## src/rtl/decode_pkg.sv

```systemverilog
// Shared encodings and types for the decode front end: opcode/func constants,
// the op_class_t classification and the immediate format selector.
package decode_pkg;

    localparam logic [6:0] OP_LUI      = 7'b0110111;
    localparam logic [6:0] OP_BRANCH   = 7'b1100011;
    localparam logic [6:0] OP_LOAD     = 7'b0000011;
    localparam logic [6:0] OP_STORE    = 7'b0100011;
    localparam logic [6:0] OP_IMM      = 7'b0010011;
    localparam logic [6:0] OP_REG      = 7'b0110011;
    localparam logic [6:0] OP_SYSTEM   = 7'b1110011;
    localparam logic [6:0] OP_BACKDOOR = 7'b0001011;

    localparam logic [2:0] F3_BEQ   = 3'b000;
    localparam logic [2:0] F3_BNE   = 3'b001;
    localparam logic [2:0] F3_W     = 3'b010;
    localparam logic [2:0] F3_ADD   = 3'b000;
    localparam logic [2:0] F3_SLL   = 3'b001;
    localparam logic [2:0] F3_XOR   = 3'b100;
    localparam logic [2:0] F3_SRL   = 3'b101;
    localparam logic [2:0] F3_OR    = 3'b110;
    localparam logic [2:0] F3_AND   = 3'b111;
    localparam logic [2:0] F3_PRIV  = 3'b000;
    localparam logic [2:0] F3_CSRRW = 3'b001;

    localparam logic [6:0] F7_ZERO = 7'h00;
    localparam logic [6:0] F7_SUB  = 7'h20;

    localparam logic [11:0] IMM_ECALL = 12'h000;
    localparam logic [11:0] IMM_MRET  = 12'h302;

    typedef enum logic [3:0] {
        CLS_NONE     = 4'd0,
        CLS_LUI      = 4'd1,
        CLS_BRANCH   = 4'd2,
        CLS_LOAD     = 4'd3,
        CLS_STORE    = 4'd4,
        CLS_ALU_IMM  = 4'd5,
        CLS_ALU_REG  = 4'd6,
        CLS_ECALL    = 4'd7,
        CLS_MRET     = 4'd8,
        CLS_CSRRW    = 4'd9,
        CLS_BACKDOOR = 4'd10,
        CLS_ILLEGAL  = 4'd11
    } op_class_t;

    typedef enum logic [2:0] {
        IMM_NONE  = 3'd0,
        IMM_I     = 3'd1,
        IMM_CSR   = 3'd2,
        IMM_SHAMT = 3'd3,
        IMM_S     = 3'd4,
        IMM_B     = 3'd5,
        IMM_U     = 3'd6
    } imm_fmt_t;

endpackage

```

## src/rtl/inst_classify.sv

```systemverilog
// Combinational legality check: maps an instruction word to its class,
// immediate format and which register fields the class actually uses.
module inst_classify
    import decode_pkg::*;
#(
    parameter bit ENABLE_EXT      = 1'b0,
    parameter bit ENABLE_BACKDOOR = 1'b0
) (
    input  logic [31:0] inst,
    output op_class_t   cls,
    output imm_fmt_t    fmt,
    output logic        use_rd,
    output logic        use_rs1,
    output logic        use_rs2
);

    logic [6:0] opcode;
    logic [2:0] f3;
    logic [6:0] f7;

    assign opcode = inst[6:0];
    assign f3     = inst[14:12];
    assign f7     = inst[31:25];

    always_comb begin
        cls     = CLS_ILLEGAL;
        fmt     = IMM_NONE;
        use_rd  = 1'b0;
        use_rs1 = 1'b0;
        use_rs2 = 1'b0;
        case (opcode)
            OP_LUI: begin
                cls = CLS_LUI; fmt = IMM_U; use_rd = 1'b1;
            end
            OP_BRANCH: begin
                if (f3 == F3_BEQ || (ENABLE_EXT && f3 == F3_BNE)) begin
                    cls = CLS_BRANCH; fmt = IMM_B; use_rs1 = 1'b1; use_rs2 = 1'b1;
                end
            end
            OP_LOAD: begin
                if (f3 == F3_W) begin
                    cls = CLS_LOAD; fmt = IMM_I; use_rd = 1'b1; use_rs1 = 1'b1;
                end
            end
            OP_STORE: begin
                if (f3 == F3_W) begin
                    cls = CLS_STORE; fmt = IMM_S; use_rs1 = 1'b1; use_rs2 = 1'b1;
                end
            end
            OP_IMM: begin
                if (f3 == F3_ADD) begin
                    cls = CLS_ALU_IMM; fmt = IMM_I; use_rd = 1'b1; use_rs1 = 1'b1;
                end else if (f7 == F7_ZERO && (f3 == F3_SRL || (ENABLE_EXT && f3 == F3_SLL))) begin
                    cls = CLS_ALU_IMM; fmt = IMM_SHAMT; use_rd = 1'b1; use_rs1 = 1'b1;
                end
            end
            OP_REG: begin
                if ((f3 == F3_ADD && f7 == F7_ZERO) ||
                    (ENABLE_EXT && f3 == F3_ADD && f7 == F7_SUB) ||
                    (ENABLE_EXT && f7 == F7_ZERO &&
                     (f3 == F3_XOR || f3 == F3_OR || f3 == F3_AND))) begin
                    cls = CLS_ALU_REG; use_rd = 1'b1; use_rs1 = 1'b1; use_rs2 = 1'b1;
                end
            end
            OP_SYSTEM: begin
                // ECALL/MRET are only recognised with the exact canonical encoding
                if (f3 == F3_PRIV && inst[11:7] == 5'd0 && inst[19:15] == 5'd0) begin
                    if (inst[31:20] == IMM_ECALL)     cls = CLS_ECALL;
                    else if (inst[31:20] == IMM_MRET) cls = CLS_MRET;
                end else if (f3 == F3_CSRRW) begin
                    cls = CLS_CSRRW; fmt = IMM_CSR; use_rd = 1'b1; use_rs1 = 1'b1;
                end
            end
            OP_BACKDOOR: begin
                if (ENABLE_BACKDOOR) begin
                    cls = CLS_BACKDOOR; use_rd = 1'b1; use_rs1 = 1'b1; use_rs2 = 1'b1;
                end
            end
            default: ;
        endcase
    end

endmodule

```

## src/rtl/decode_stage.sv

```systemverilog
// Registered decode stage: valid/ready output register, immediate assembly and
// a saturating count of illegal instructions handed downstream.
module decode_stage
    import decode_pkg::*;
#(
    parameter int XLEN            = 32,
    parameter bit ENABLE_EXT      = 1'b0,
    parameter bit ENABLE_BACKDOOR = 1'b0,
    parameter int CNT_W           = 16
) (
    input  logic             clk,
    input  logic             rst_n,
    input  logic             in_valid,
    output logic             in_ready,
    input  logic [31:0]      in_inst,
    input  logic [XLEN-1:0]  in_pc,
    input  logic             flush,
    output logic             out_valid,
    input  logic             out_ready,
    output logic [XLEN-1:0]  out_pc,
    output logic [31:0]      out_inst,
    output op_class_t        out_class,
    output logic [4:0]       out_rd,
    output logic [4:0]       out_rs1,
    output logic [4:0]       out_rs2,
    output logic [XLEN-1:0]  out_imm,
    output logic             out_illegal,
    input  logic             cnt_clear,
    output logic [CNT_W-1:0] illegal_cnt
);

    op_class_t cls;
    imm_fmt_t  fmt;
    logic      use_rd, use_rs1, use_rs2;

    inst_classify #(
        .ENABLE_EXT      (ENABLE_EXT),
        .ENABLE_BACKDOOR (ENABLE_BACKDOOR)
    ) u_classify (
        .inst    (in_inst),
        .cls     (cls),
        .fmt     (fmt),
        .use_rd  (use_rd),
        .use_rs1 (use_rs1),
        .use_rs2 (use_rs2)
    );

    // All formats are built as 32 bits with bit 31 as the sign, then widened
    logic [31:0]     imm32;
    logic [XLEN-1:0] imm_ext;

    always_comb begin
        imm32 = '0;
        case (fmt)
            IMM_I:     imm32 = {{20{in_inst[31]}}, in_inst[31:20]};
            IMM_CSR:   imm32 = {20'd0, in_inst[31:20]};
            IMM_SHAMT: imm32 = {27'd0, in_inst[24:20]};
            IMM_S:     imm32 = {{20{in_inst[31]}}, in_inst[31:25], in_inst[11:7]};
            IMM_B:     imm32 = {{19{in_inst[31]}}, in_inst[31], in_inst[7],
                                in_inst[30:25], in_inst[11:8], 1'b0};
            IMM_U:     imm32 = {in_inst[31:12], 12'd0};
            default:   imm32 = '0;
        endcase
    end

    assign imm_ext = XLEN'($signed(imm32));

    logic             valid_q, valid_d;
    logic [XLEN-1:0]  pc_q, pc_d;
    logic [31:0]      inst_q, inst_d;
    op_class_t        cls_q, cls_d;
    logic [4:0]       rd_q, rd_d, rs1_q, rs1_d, rs2_q, rs2_d;
    logic [XLEN-1:0]  imm_q, imm_d;
    logic [CNT_W-1:0] cnt_q, cnt_d;
    logic             load, fire_illegal;

    assign in_ready     = !valid_q || out_ready;
    assign load         = in_valid && in_ready && !flush;
    assign fire_illegal = valid_q && out_ready && (cls_q == CLS_ILLEGAL);

    always_comb begin
        valid_d = valid_q;
        pc_d    = pc_q;
        inst_d  = inst_q;
        cls_d   = cls_q;
        rd_d    = rd_q;
        rs1_d   = rs1_q;
        rs2_d   = rs2_q;
        imm_d   = imm_q;
        if (flush) begin
            valid_d = 1'b0;
        end else if (load) begin
            valid_d = 1'b1;
            pc_d    = in_pc;
            inst_d  = in_inst;
            cls_d   = cls;
            rd_d    = use_rd  ? in_inst[11:7]  : 5'd0;
            rs1_d   = use_rs1 ? in_inst[19:15] : 5'd0;
            rs2_d   = use_rs2 ? in_inst[24:20] : 5'd0;
            imm_d   = imm_ext;
        end else if (valid_q && out_ready) begin
            valid_d = 1'b0;
        end
    end

    // A handshake in the flush cycle still counts; the squashed entry never does
    always_comb begin
        cnt_d = cnt_q;
        if (cnt_clear)
            cnt_d = '0;
        else if (fire_illegal && cnt_q != {CNT_W{1'b1}})
            cnt_d = cnt_q + CNT_W'(1);
    end

    always_ff @(posedge clk) begin
        if (!rst_n) begin
            valid_q <= 1'b0;
            pc_q    <= '0;
            inst_q  <= '0;
            cls_q   <= CLS_NONE;
            rd_q    <= '0;
            rs1_q   <= '0;
            rs2_q   <= '0;
            imm_q   <= '0;
            cnt_q   <= '0;
        end else begin
            valid_q <= valid_d;
            pc_q    <= pc_d;
            inst_q  <= inst_d;
            cls_q   <= cls_d;
            rd_q    <= rd_d;
            rs1_q   <= rs1_d;
            rs2_q   <= rs2_d;
            imm_q   <= imm_d;
            cnt_q   <= cnt_d;
        end
    end

    assign out_valid   = valid_q;
    assign out_pc      = pc_q;
    assign out_inst    = inst_q;
    assign out_class   = cls_q;
    assign out_rd      = rd_q;
    assign out_rs1     = rs1_q;
    assign out_rs2     = rs2_q;
    assign out_imm     = imm_q;
    assign out_illegal = (cls_q == CLS_ILLEGAL);
    assign illegal_cnt = cnt_q;

endmodule

```

## config.mk

```make
export PLATFORM = asap7
export DESIGN_NAME = decode_stage
export DESIGN_NICKNAME = d
export VERILOG_FILES = /design/src/rtl/decode_pkg.sv /design/src/rtl/inst_classify.sv /design/src/rtl/decode_stage.sv
export SDC_FILE = /design/constraint.sdc
export NUM_CORES = 1
export LEC_CHECK = 0
export ABC_AREA = 1
export BUFFER_PORTS_ARGS = -buffer_cell BUFx2_ASAP7_75t_R
export CAP_MARGIN = 20
export CORE_MARGIN = 1
export CORE_UTILIZATION = 30
export CORNER = TC
export CTS_CLUSTER_DIAMETER = 40
export DETAILED_ROUTE_END_ITERATION = 8
export SYNTH_ARGS = -nofsm -noshare
export SYNTH_HDL_FRONTEND = slang
export SYNTH_SLANG_ARGS = --single-unit
```

## constraint.sdc

```tcl
# times in ps, capacitances in fF
create_clock -name clk -period 373 [get_ports clk]
set_input_delay 37.3 -clock clk [delete_from_list [all_inputs] [get_ports clk]]
set_output_delay 37.3 -clock clk [all_outputs]
set_load 2 [all_outputs]
```

==> results of run 1 <==
==> Yosys cell counts, types with 2 or more instances <==
master / number / area [um^2]
INVx1: 170 / 7.44
DFFHQNx1: 132 / 38.5
OA21x2: 87 / 8.88
AOI21x1: 66 / 7.70
AO21x1: 58 / 5.07
NOR2x1: 46 / 4.02
BUFx2: 41 / 2.99
NAND2x1: 40 / 3.50
OAI21x1: 31 / 3.62
AND2x2: 29 / 2.54
AND3x1: 29 / 2.54
AOI22x1: 18 / 2.62
OR3x1: 17 / 1.49
NOR3x1: 9 / 1.44
OA22x2: 6 / 0.875
OR4x1: 6 / 0.612
NAND3x1: 5 / 0.802
INVx2: 4 / 0.233
NAND2x2: 4 / 0.583
BUFx6f: 3 / 0.437
AND4x1: 2 / 0.204
XOR2x2: 2 / 0.321
==> state kept, by name (all words and copies together), names as in the netlist <==
signal / flops
out_imm: 32
out_inst: 32
out_pc: 32
illegal_cnt: 16
out_rd: 5
out_rs1: 5
out_rs2: 5
out_class: 4
out_valid: 1
==> final cells by class <==
class / instances / area share, %
Clock buffer: 25 / 4.30
Clock inverter: 6 / 0.432
Inverter: 177 / 6.23
Multi-Input combinational cell: 464 / 37.6
Sequential cell: 132 / 30.0
Tap cell: 132 / 3.00
Timing Repair Buffer: 319 / 18.4
==> logic make-up (layout without fill, tap and decap cells) <==
family	after synthesis	count (layout)	share of synthesized area, %
compound gates	270	270	29.9
flops	132	132	39.2
xor+xnor	2	2	0.326
simple gates	192	192	18.9
buf+inv	222	527	11.7
==> worst register-to-register path, delay by kind of cell (launching register included) <==
family	cells	stage delay, ps
AOI/OAI and AO/OA	1	32
DFF	1	56
and+or+nand+nor	9	206
buffers and inverters	1	33
==> power breakdown <==
group	switching (W)	internal [W]
logic	0.0000762	0.0000685
registers	0.00000417	0.000438
clock network	0.000182	0.000319
==> layer usage <==
metal,vias up,global-route usage [%],wire (um)
M2,4185,17.7,1030
M1,3205,-,-
M4,105,3.73,291
M5,0,2.07,95
M6,0,0,0
M3,433,14.3,1130
M7,-,0,0
==> layout by cell type, fill, tap and decap left out, types with 2 or more instances in the layout <==
master,Yosys,final
AND2x2,29,29
AND3x1,29,29
AND4x1,2,2
AO21x1,58,58
AOI21x1,66,66
AOI22x1,18,18
BUFx10,0,19
BUFx2,41,302
BUFx24,0,3
BUFx3,1,14
BUFx4f,0,2
BUFx6f,3,3
DFFHQNx1,132,132
INVx1,170,168
INVx2,4,5
INVx3,1,5
INVx5,1,2
INVx6,1,3
NAND2x1,40,40
NAND2x2,4,4
NAND3x1,5,5
NOR2x1,46,46
NOR3x1,9,9
OA21x2,87,87
OA22x2,6,6
OAI21x1,31,31
OR3x1,17,17
OR4x1,6,6
XOR2x2,2,2
==> metrics by stage <==
step	setup slack, ps	cell area (um^2)
2_1_floorplan	26.1	98.3
3_3_place_gp	32.9	115
3_5_place_dp	31.6	115
4_1_cts	32.6	128
5_1_grt	15.8	128
6_report	30.4	128
==> worst paths after layout <==
check,start,endpoint,slack [ps],depth (start not counted)
max reg2reg,illegal_cnt[1]$_SDFFE_PP0P_,illegal_cnt[9]$_SDFFE_PP0P_,30,11
min reg2reg,illegal_cnt[15]$_SDFFE_PP0P_,illegal_cnt[14]$_SDFFE_PP0P_,54,1
min,in_inst[8],out_rd[1]$_SDFFE_PN0P_,3,4
max,illegal_cnt[1]$_SDFFE_PP0P_,illegal_cnt[9]$_SDFFE_PP0P_,30,11
==> what timing repair did <==
item	CTS	global route
hold buffers	99	0
resized for setup	0	0
hold endpoints to repair	68	0
==> results.txt, run 1 <==
CP Capture Type -> flip-flop
CTS Buf Count -> 17
Netlist cell types -> 35
PD cells -> 8470 mW/mm^2
Die height -> 20.1 um
Yosys Warn Count -> 1
DRC viols -> 0
Post-Syn Nets -> 888
Peak supply drop -> 3.43 mV
CTS clk-pin slew, worst paths -> 16 ps
Yosys reg bits -> 132
Reg area -> 38.5 um^2
CP startpoint kind -> flip-flop
CP most frequent cell -> NOR2x1
Max-slew headroom -> 20.9%
Hpwl dp -> 1890 um
Clock Sinks -> 132
DR pass1 iterations -> 4
Setup Fix Bufs, Post-CTS -> 0
Cell family with the largest share of critical-path delay -> simple AND/OR/NAND/NOR gates
Crit path required time -> 442 ps
FMAX -> 2920 MHz
Crit path kind -> flip-flop to flip-flop
Largest net degree at the start of global routing -> 66
Slew Viols, Final -> 0
Post-synthesis sequential area ratio -> 39.2%
Worst endpoint data arrival time -> 412 ps
Max Cap Violations -> 0
CTS Buffer Depth -> 2
Core area -> 321 um^2
Crit-path slowest cell -> DFFHQNx1
H-tree depth -> 4
Synth-to-layout area growth -> 30.7%
Die width -> 20.1 um
Mapped Avg Cell Area -> 0.120 um^2
ANT nets after route -> 0
DRT iter0 DRCs -> 160
Synthesized area -> 98.3 um^2
IO Pins -> 204
Clock Tree Root -> BUFx4
Via/cell ratio -> 6.32
CTS tree -> done
Non-filler instance count after layout -> 1255
Final setup fails -> 0
Footprint of the multi-input gates -> 48.3 um^2
Clock Skew -> 5.79 ps
WP buf/inv -> 1
Port Buffer Count -> 203
N_diodes -> 0
Cells after Synth -> 818
Top FF cell, synth -> DFFHQNx1
Standard-cell rows -> 66
CP max stage delay -> 56 ps
Die area -> 404 um^2
Dpl cells -> 1125
Final period util -> 91.8%
Share of cells above drive strength 1 -> 44.0%
Clock Latency Late Sink -> 84 ps
WL per Instance -> 2.03 um
First-pass GRT wire length -> 3960 um
Fin Hold WS -> 3.35 ps
Placer Congestion -> 0.558
Crit path cell chain -> NOR2x1, NAND2x1, OR3x1, NOR2x1, NAND2x1, NOR2x1, NAND2x1, NAND2x2, INVx1, AO21x1, NOR2x1
Final total power -> 0.00109 W
Min Tclk post-route -> 343 ps
Worst Tran Pin Value -> 253 ps
Grt total ovfl -> 0
Final core occ -> 39.9%
Detailed-route via count -> 7928
Post-synth ARST share -> 0%
FILL cells -> 1613
Vias in the first global route -> 7511
Final WL -> 2550 um
Worst min path class -> primary input to flip-flop
GRT Overall Usage -> 7.70%
Initial Util -> 30.6%
RSZ-0062 raised after global routing -> no
Status -> complete, no violations
Final Hold Fails -> 0
LEAKAGE -> 124 nW
Setup TNS -> 0 ps
Worst Path Max Fanout -> 9
Final nets -> 1181
(Power assumes the default switching activity.)
==> run 2, diff against run 1 <==
--- a/config.mk
+++ b/config.mk
@@ -15,4 +15,6 @@
 export DETAILED_ROUTE_END_ITERATION = 8
 export SYNTH_ARGS = -nofsm -noshare
 export SYNTH_HDL_FRONTEND = slang
+export SYNTH_HIERARCHICAL = 1
+export SYNTH_MINIMUM_KEEP_SIZE = 0
 export SYNTH_SLANG_ARGS = --single-unit
==> run 2 against run 1 <==
Against the previous run:
- utilization fell by 0.55 points
- final cell count rose by 3.4%
- count of clock-buffer cells in the layout fell by 4
- global-route usage barely moved
- die area rose by 3.1%
- critical endpoint is now out_imm[16]$_SDFFE_PN0P_
- largest power group is now registers
==> results.txt, run 2 <==
Status -> complete, no violations
Crit path cell chain -> INVx2, NAND2x2, AND2x4, BUFx3, NAND2x1, OA21x2, AOI21x1
Yosys Warn Count -> 33 (+32)
Final nets -> 1221 (+3.4%)
Peak supply drop -> 2.85 mV (-17%)
Clock Latency Late Sink -> 86 ps (+2 ps)
N_diodes -> 0 (unchanged)
Setup Fix Bufs, Post-CTS -> 0 (unchanged)
WP buf/inv -> 2 (+1)
DRT iter0 DRCs -> 130 (-19%)
Port Buffer Count -> 203 (unchanged)
First-pass GRT wire length -> 3970 um (+0.33%)
CTS clk-pin slew, worst paths -> 16 ps (about the same)
Clock Tree Root -> BUFx4
Setup TNS -> 0 ps (unchanged)
Placed instance area -> 119 um^2 (+3.5%)
Mapped Avg Cell Area -> 0.118 um^2 (-1.6%)
PD cells -> 7850 mW/mm^2 (-7.4%)
Top cell type by total area after synthesis -> DFFHQNx1
Worst Tran Pin Value -> 162 ps (-91.3 ps)
ANT nets after route -> 0 (unchanged)
Worst min path class -> primary input to flip-flop
DR pass1 iterations -> 4 (unchanged)
Worst setup startpoint -> out_valid$_SDFFE_PP0P_
Initial Util -> 30.6% (+0.039 points)
Final core occ -> 39.4% (-0.55 points)
WL per Instance -> 2.01 um (-1.2%)
Yosys reg bits -> 132 (unchanged)
Post-synthesis sequential area ratio -> 37.9% (-1.3 points)
Non-filler instance count after layout -> 1298 (+3.4%)
Standard-cell rows -> 67 (+1.5%)
Commonest non-fill, non-tap cell in the layout -> BUFx2
Worst endpoint data arrival time -> 413 ps (about the same)
CP max stage delay -> 69 ps (+13 ps)
FMAX -> 2890 MHz (-1.1%)
Final setup fails -> 0 (unchanged)
Cell with the most instances after synthesis -> INVx1
CTS Buf Count -> 17 (unchanged)
Setup ws final -> 26.6 ps (-3.82 ps)
H-tree depth -> 4 (unchanged)
Max-slew headroom -> 49.4% (+29 points)
Crit path required time -> 439 ps (-3 ps)
Worst Path Max Fanout -> 33 (+24)
Share of cells above drive strength 1 -> 47.3% (+3.3 points)
Clock Sinks -> 132 (unchanged)
Via/cell ratio -> 6.20 (-1.9%)
CTS Buffer Depth -> 2 (unchanged)
Die area -> 416 um^2 (+3.1%)
CP startpoint kind -> flip-flop
Cell family with the largest share of critical-path delay -> simple AND/OR/NAND/NOR gates
Crit path kind -> flip-flop to flip-flop
Core area -> 332 um^2 (+3.3%)
Final period util -> 92.9% (+1.0 points)
Vias in the first global route -> 7672 (+2.1%)
Largest net degree at the start of global routing -> 93 (+41%)
Die height -> 20.4 um (+1.5%)
Netlist cell types -> 29 (-17%)
IO Pins -> 204 (unchanged)
LEAKAGE -> 127 nW (+2.3%)
Dpl cells -> 1176 (+4.5%)
Final WL -> 2610 um (+2.2%)
Die width -> 20.4 um (+1.5%)
Clock Skew -> 5.22 ps (-0.573 ps)
Final Hold Fails -> 0 (unchanged)
Grt total ovfl -> 0 (unchanged)
Placer Congestion -> 0.555 (-0.43%)
Crit-path slowest cell -> NAND2x1
RSZ-0062 raised after global routing -> no
Largest cells by area after synthesis -> DFFHQNx1 (38%), OA21x2 (12%), NOR2x1 (7.1%)
Top FF cell, synth -> DFFHQNx1
GRT Overall Usage -> 7.68% (-0.014 points)
Pre-CTS WS -> -10.0 ps (-41.6 ps)
Hpwl dp -> 1930 um (+2.2%)
Detailed-route via count -> 8044 (+1.5%)
Slew Viols, Final -> 0 (unchanged)
Min Tclk post-route -> 346 ps (+3.82 ps)
Hold path start -> in_inst[9]
FF-to-FF Start -> out_valid$_SDFFE_PP0P_
CP Capture Type -> flip-flop
Most frequent cells in the layout -> BUFx2 (293), INVx1 (161), DFFHQNx1 (132)
Synthesized area -> 102 um^2 (+3.5%)
Max Cap Violations -> 0 (unchanged)
Yosys top cell area share -> 37.9% (-1.3 points)
Synth-to-layout area growth -> 28.7%
Cells after Synth -> 860 (+5.1%)
CTS tree -> done
DRC viols -> 0 (unchanged)
Post-Syn Nets -> 930 (+4.7%)
Commonest cells post-synth -> INVx1 (161), DFFHQNx1 (132), OA21x2 (118)
Design area -> 131 um^2 (+1.9%)
Post-synth ARST share -> 0% (unchanged)
-- run 2: repair_timing --
action,4_1_cts,5_1_grt
endpoints found under the setup margin,0,0
hold buffers,88,2
hold endpoints to repair,56,2
resized for setup,0,0
-- run 2: final cells by class --
class	instances	area (um^2)
fill	1736	201
multi-input combinational	520	52.6
sequential	132	38.5
timing repair buffer	311	23.1
inverter	169	7.54
clock buffer	21	4.10
tap	134	3.91
clock inverter	11	1.11
-- run 2: cell families (layout without fill, tap and decap cells) --
kind of cell | after synthesis | in the layout | share of synthesized area, %
DFF | 132 | 132 | 37.9
and+or+nand+nor | 279 | 279 | 26.7
xor gates and xnor gates | 7 | 7 | 1.10
AOI/OAI and AO/OA | 234 | 234 | 23.9
buffers and inverters | 208 | 512 | 10.4
-- run 2: layer usage --
metal  part of all wire (%)  routed length (um)  vias up  track usage [%]
M4                      9.5                 248      126             3.35
M6                        0                   0        0                0
M1                        -                   -     3260                -
M3                       45                1180      414             14.5
M5                      4.2                 110        0             2.39
M7                        0                   0        -                0
M2                       41                1070     4244             17.5
-- run 2: final timing paths --
| kind | slack [ps] | endpoint | cells past startpoint |
|---|---|---|---|
| max reg2reg | 27 | out_imm[16]$_SDFFE_PN0P_ | 7 |
| max | 27 | out_imm[16]$_SDFFE_PN0P_ | 7 |
| min | 3 | out_imm[2]$_SDFFE_PN0P_ | 4 |
| min reg2reg | 60 | illegal_cnt[15]$_SDFFE_PP0P_ | 1 |
-- run 2: where the power goes --
part | internal [W] | total [W] | switching [W]
Sequential | 0.000438 | 0.000442 | 0.00000414
Combinational | 0.0000701 | 0.000145 | 0.0000752
Clock | 0.000243 | 0.000440 | 0.000196
Total | 0.000751 | 0.00103 | 0.000276
-- run 2: tightest hold or removal path, delay by kind of cell --
kind            cells  cell delay [ps]
buf+inv             1               17
simple gates        2               36
compound gates      1               11
-- run 2: per-stage QoR --
stage,total power (W),hold WS [ps]
3_3_place_gp,0.000585,59.4
3_5_place_dp,0.000585,60.3
6_report,0.00103,3.18
5_1_grt,0.00105,1.05
2_1_floorplan,0.000543,48.1
4_1_cts,0.00103,0.134
==> run 3, diff against run 2 <==
--- a/config.mk
+++ b/config.mk
@@ -13,6 +13,7 @@
 export CORNER = TC
 export CTS_CLUSTER_DIAMETER = 40
 export DETAILED_ROUTE_END_ITERATION = 8
+export GPL_TIMING_DRIVEN = 0
 export SYNTH_ARGS = -nofsm -noshare
 export SYNTH_HDL_FRONTEND = slang
 export SYNTH_HIERARCHICAL = 1
==> run 3 against run 2 <==
Against the previous run:
- wire length increased by 5.1%
- utilization increased by 0.98 points
- die area unchanged
- register-to-register slack improved by 64 ps
- total power increased by 3.6%
- critical endpoint is now out_imm[29]$_SDFFE_PN0P_
==> results.txt, run 3 (synthesis gave the netlist of run 2 again) <==
Placer Congestion -> 0.564 (+1.5%)
First-pass GRT wire length -> 4150 um (+4.5%)
# resized after CTS -> 0 (unchanged)
FILL cells -> 1707 (-1.7%)
Status -> complete, no violations
Slew Viols, Final -> 0 (unchanged)
CTS clk-pin slew, worst paths -> 16 ps (about the same)
Most frequent cells in the layout -> BUFx2 (342), INVx1 (161), DFFHQNx1 (132)
Crit path kind -> primary input to flip-flop
CTS tree -> done
Max-slew headroom -> 70.5% (+21 points)
CTS Buf Count -> 17 (unchanged)
Cts hold-fix bufs -> 100 (+14%)
Non-filler instance count after layout -> 1335 (+2.9%)
GRT Overall Usage -> 8.12% (+0.44 points)
Clock Tree Root -> BUFx4
ANT nets after route -> 0 (unchanged)
PD cells -> 7930 mW/mm^2 (+1.1%)
Worst Path Max Fanout -> 10 (-70%)
Final Hold Fails -> 0 (unchanged)
Crit path cell chain -> BUFx2, BUFx2, NAND2x2, NOR3x2, NAND3x1, NOR2x1, NOR2x2, NAND2x1, INVx1, AND3x1, BUFx2, BUFx2, NAND2x1, AOI21x1
CTS Buffer Depth -> 2 (unchanged)
Setup Fix Bufs, Post-CTS -> 0 (unchanged)
Max Cap Violations -> 0 (unchanged)
DRT iter0 DRCs -> 86 (-34%)
H-tree depth -> 4 (unchanged)
Worst min path class -> primary input to flip-flop
LEAKAGE -> 130 nW (+2.3%)
Largest net degree at the start of global routing -> 17 (-82%)
Worst endpoint data arrival time -> 417 ps (+4 ps)
CP max stage delay -> 52 ps (-17 ps)
Hpwl dp -> 2110 um (+9.3%)
Commonest non-fill, non-tap cell in the layout -> BUFx2
CP startpoint kind -> primary input
Die height -> 20.4 um (unchanged)
Worst Tran Pin Value -> 94.3 ps (-67.6 ps)
IO Pins -> 204 (unchanged)
WL per Instance -> 2.05 um (+2.2%)
Clock Sinks -> 132 (unchanged)
RSZ-0062 raised after global routing -> no
Die area -> 416 um^2 (unchanged)
Peak supply drop -> 3.01 mV (+5.7%)
CP Capture Type -> flip-flop
Die width -> 20.4 um (unchanged)
Fin Hold WS -> 5.46 ps (+2.28 ps)
Port Buffer Count -> 203 (unchanged)
Via/cell ratio -> 6.05 (-2.3%)
Crit path required time -> 443 ps (+3 ps)
Vias in the first global route -> 7884 (+2.8%)
Core area -> 332 um^2 (unchanged)
Setup TNS -> 0 ps (unchanged)
Final WL -> 2740 um (+5.1%)
N_diodes -> 0 (unchanged)
DRC viols -> 0 (unchanged)
Grt total ovfl -> 0 (unchanged)
FMAX -> 2880 MHz (-0.13%)
Final period util -> 93.0% (+0.12 points)
Final nets -> 1258 (+3.0%)
Min Tclk post-route -> 347 ps (+0.446 ps)
Standard-cell rows -> 67 (unchanged)
DR pass1 iterations -> 4 (unchanged)
Initial Util -> 30.6% (unchanged)
Final setup fails -> 0 (unchanged)
Share of cells above drive strength 1 -> 48.9% (+1.6 points)
Crit-path slowest cell -> BUFx2
Detailed-route via count -> 8080 (+0.45%)
Clock Latency Late Sink -> 89 ps (+3 ps)
Dpl cells -> 1197 (+1.8%)
Clock Skew -> 6.56 ps (+1.34 ps)
Synth-to-layout area growth -> 31.9%
CP most frequent cell -> BUFx2
==> run 3: changes by cell type in the layout (fill, tap and decap cells not counted), moves of 2 or more <==
cell	previous run	this run
BUFx3	15	4
CKINVDCx5p33	0	2
INVx5	6	4
BUFx2	293	342
INVx6	3	1
==> run 3: final cells by class <==
class                           instances  area [um^2]  share of cell area [%]
Inverter                              169         7.54                    5.62
Sequential cell                       132         38.5                    28.7
Timing Repair Buffer                  309         22.5                    16.8
Multi-Input combinational cell        520         52.6                    39.2
Buffer                                 39         3.05                    2.27
Tap cell                              134         3.91                    2.91
Clock inverter                         10         1.39                    1.03
Clock buffer                           22         4.62                    3.45
==> run 3: worst paths after layout <==
check | startpoint | endpoint | slack, ps | cells past startpoint
worst max-delay path | in_inst[0] | out_imm[29]$_SDFFE_PN0P_ | 26 | 14
worst min-delay path | in_pc[3] | out_pc[3]$_SDFFE_PN0P_ | 5 | 4
worst max register to register | illegal_cnt[0]$_SDFFE_PP0P_ | illegal_cnt[14]$_SDFFE_PP0P_ | 91 | 7
worst min register to register | illegal_cnt[15]$_SDFFE_PP0P_ | illegal_cnt[15]$_SDFFE_PP0P_ | 60 | 1
==> run 3: per-layer routing <==
layer  wire (um)  share of wire, %  GRT usage, %
M5           111               4.1          2.26
M6             0                 0             0
M7             0                 0             0
M2          1110                40          18.0
M4           244               8.9          3.46
M3          1280                47          15.9
==> run 3: stage by stage <==
stage	utilization (%)	power (W)	area, um^2	setup WS (ps)
after floorplan	-	0.000543	102	16.3
after global placement	36.2	0.000589	120	-42.8
after detailed placement	36.2	0.000589	120	-45.2
after CTS	40.2	0.00107	134	26.7
after global routing	40.4	0.00109	134	16.8
final	40.4	0.00106	134	26.2
==> run 3: report_power, final <==
group / internal, W / leakage (nW) / switching [W]
clock: 0.000274 / 8.15 / 0.000197
combinational: 0.0000739 / 92.7 / 0.0000779
sequential: 0.000437 / 29.3 / 0.00000420
==> run 3: worst max-delay path: cells and delay by family <==
family | cells | cell delay, ps
simple gates | 8 | 203
buf+inv | 5 | 154
compound gates | 1 | 12
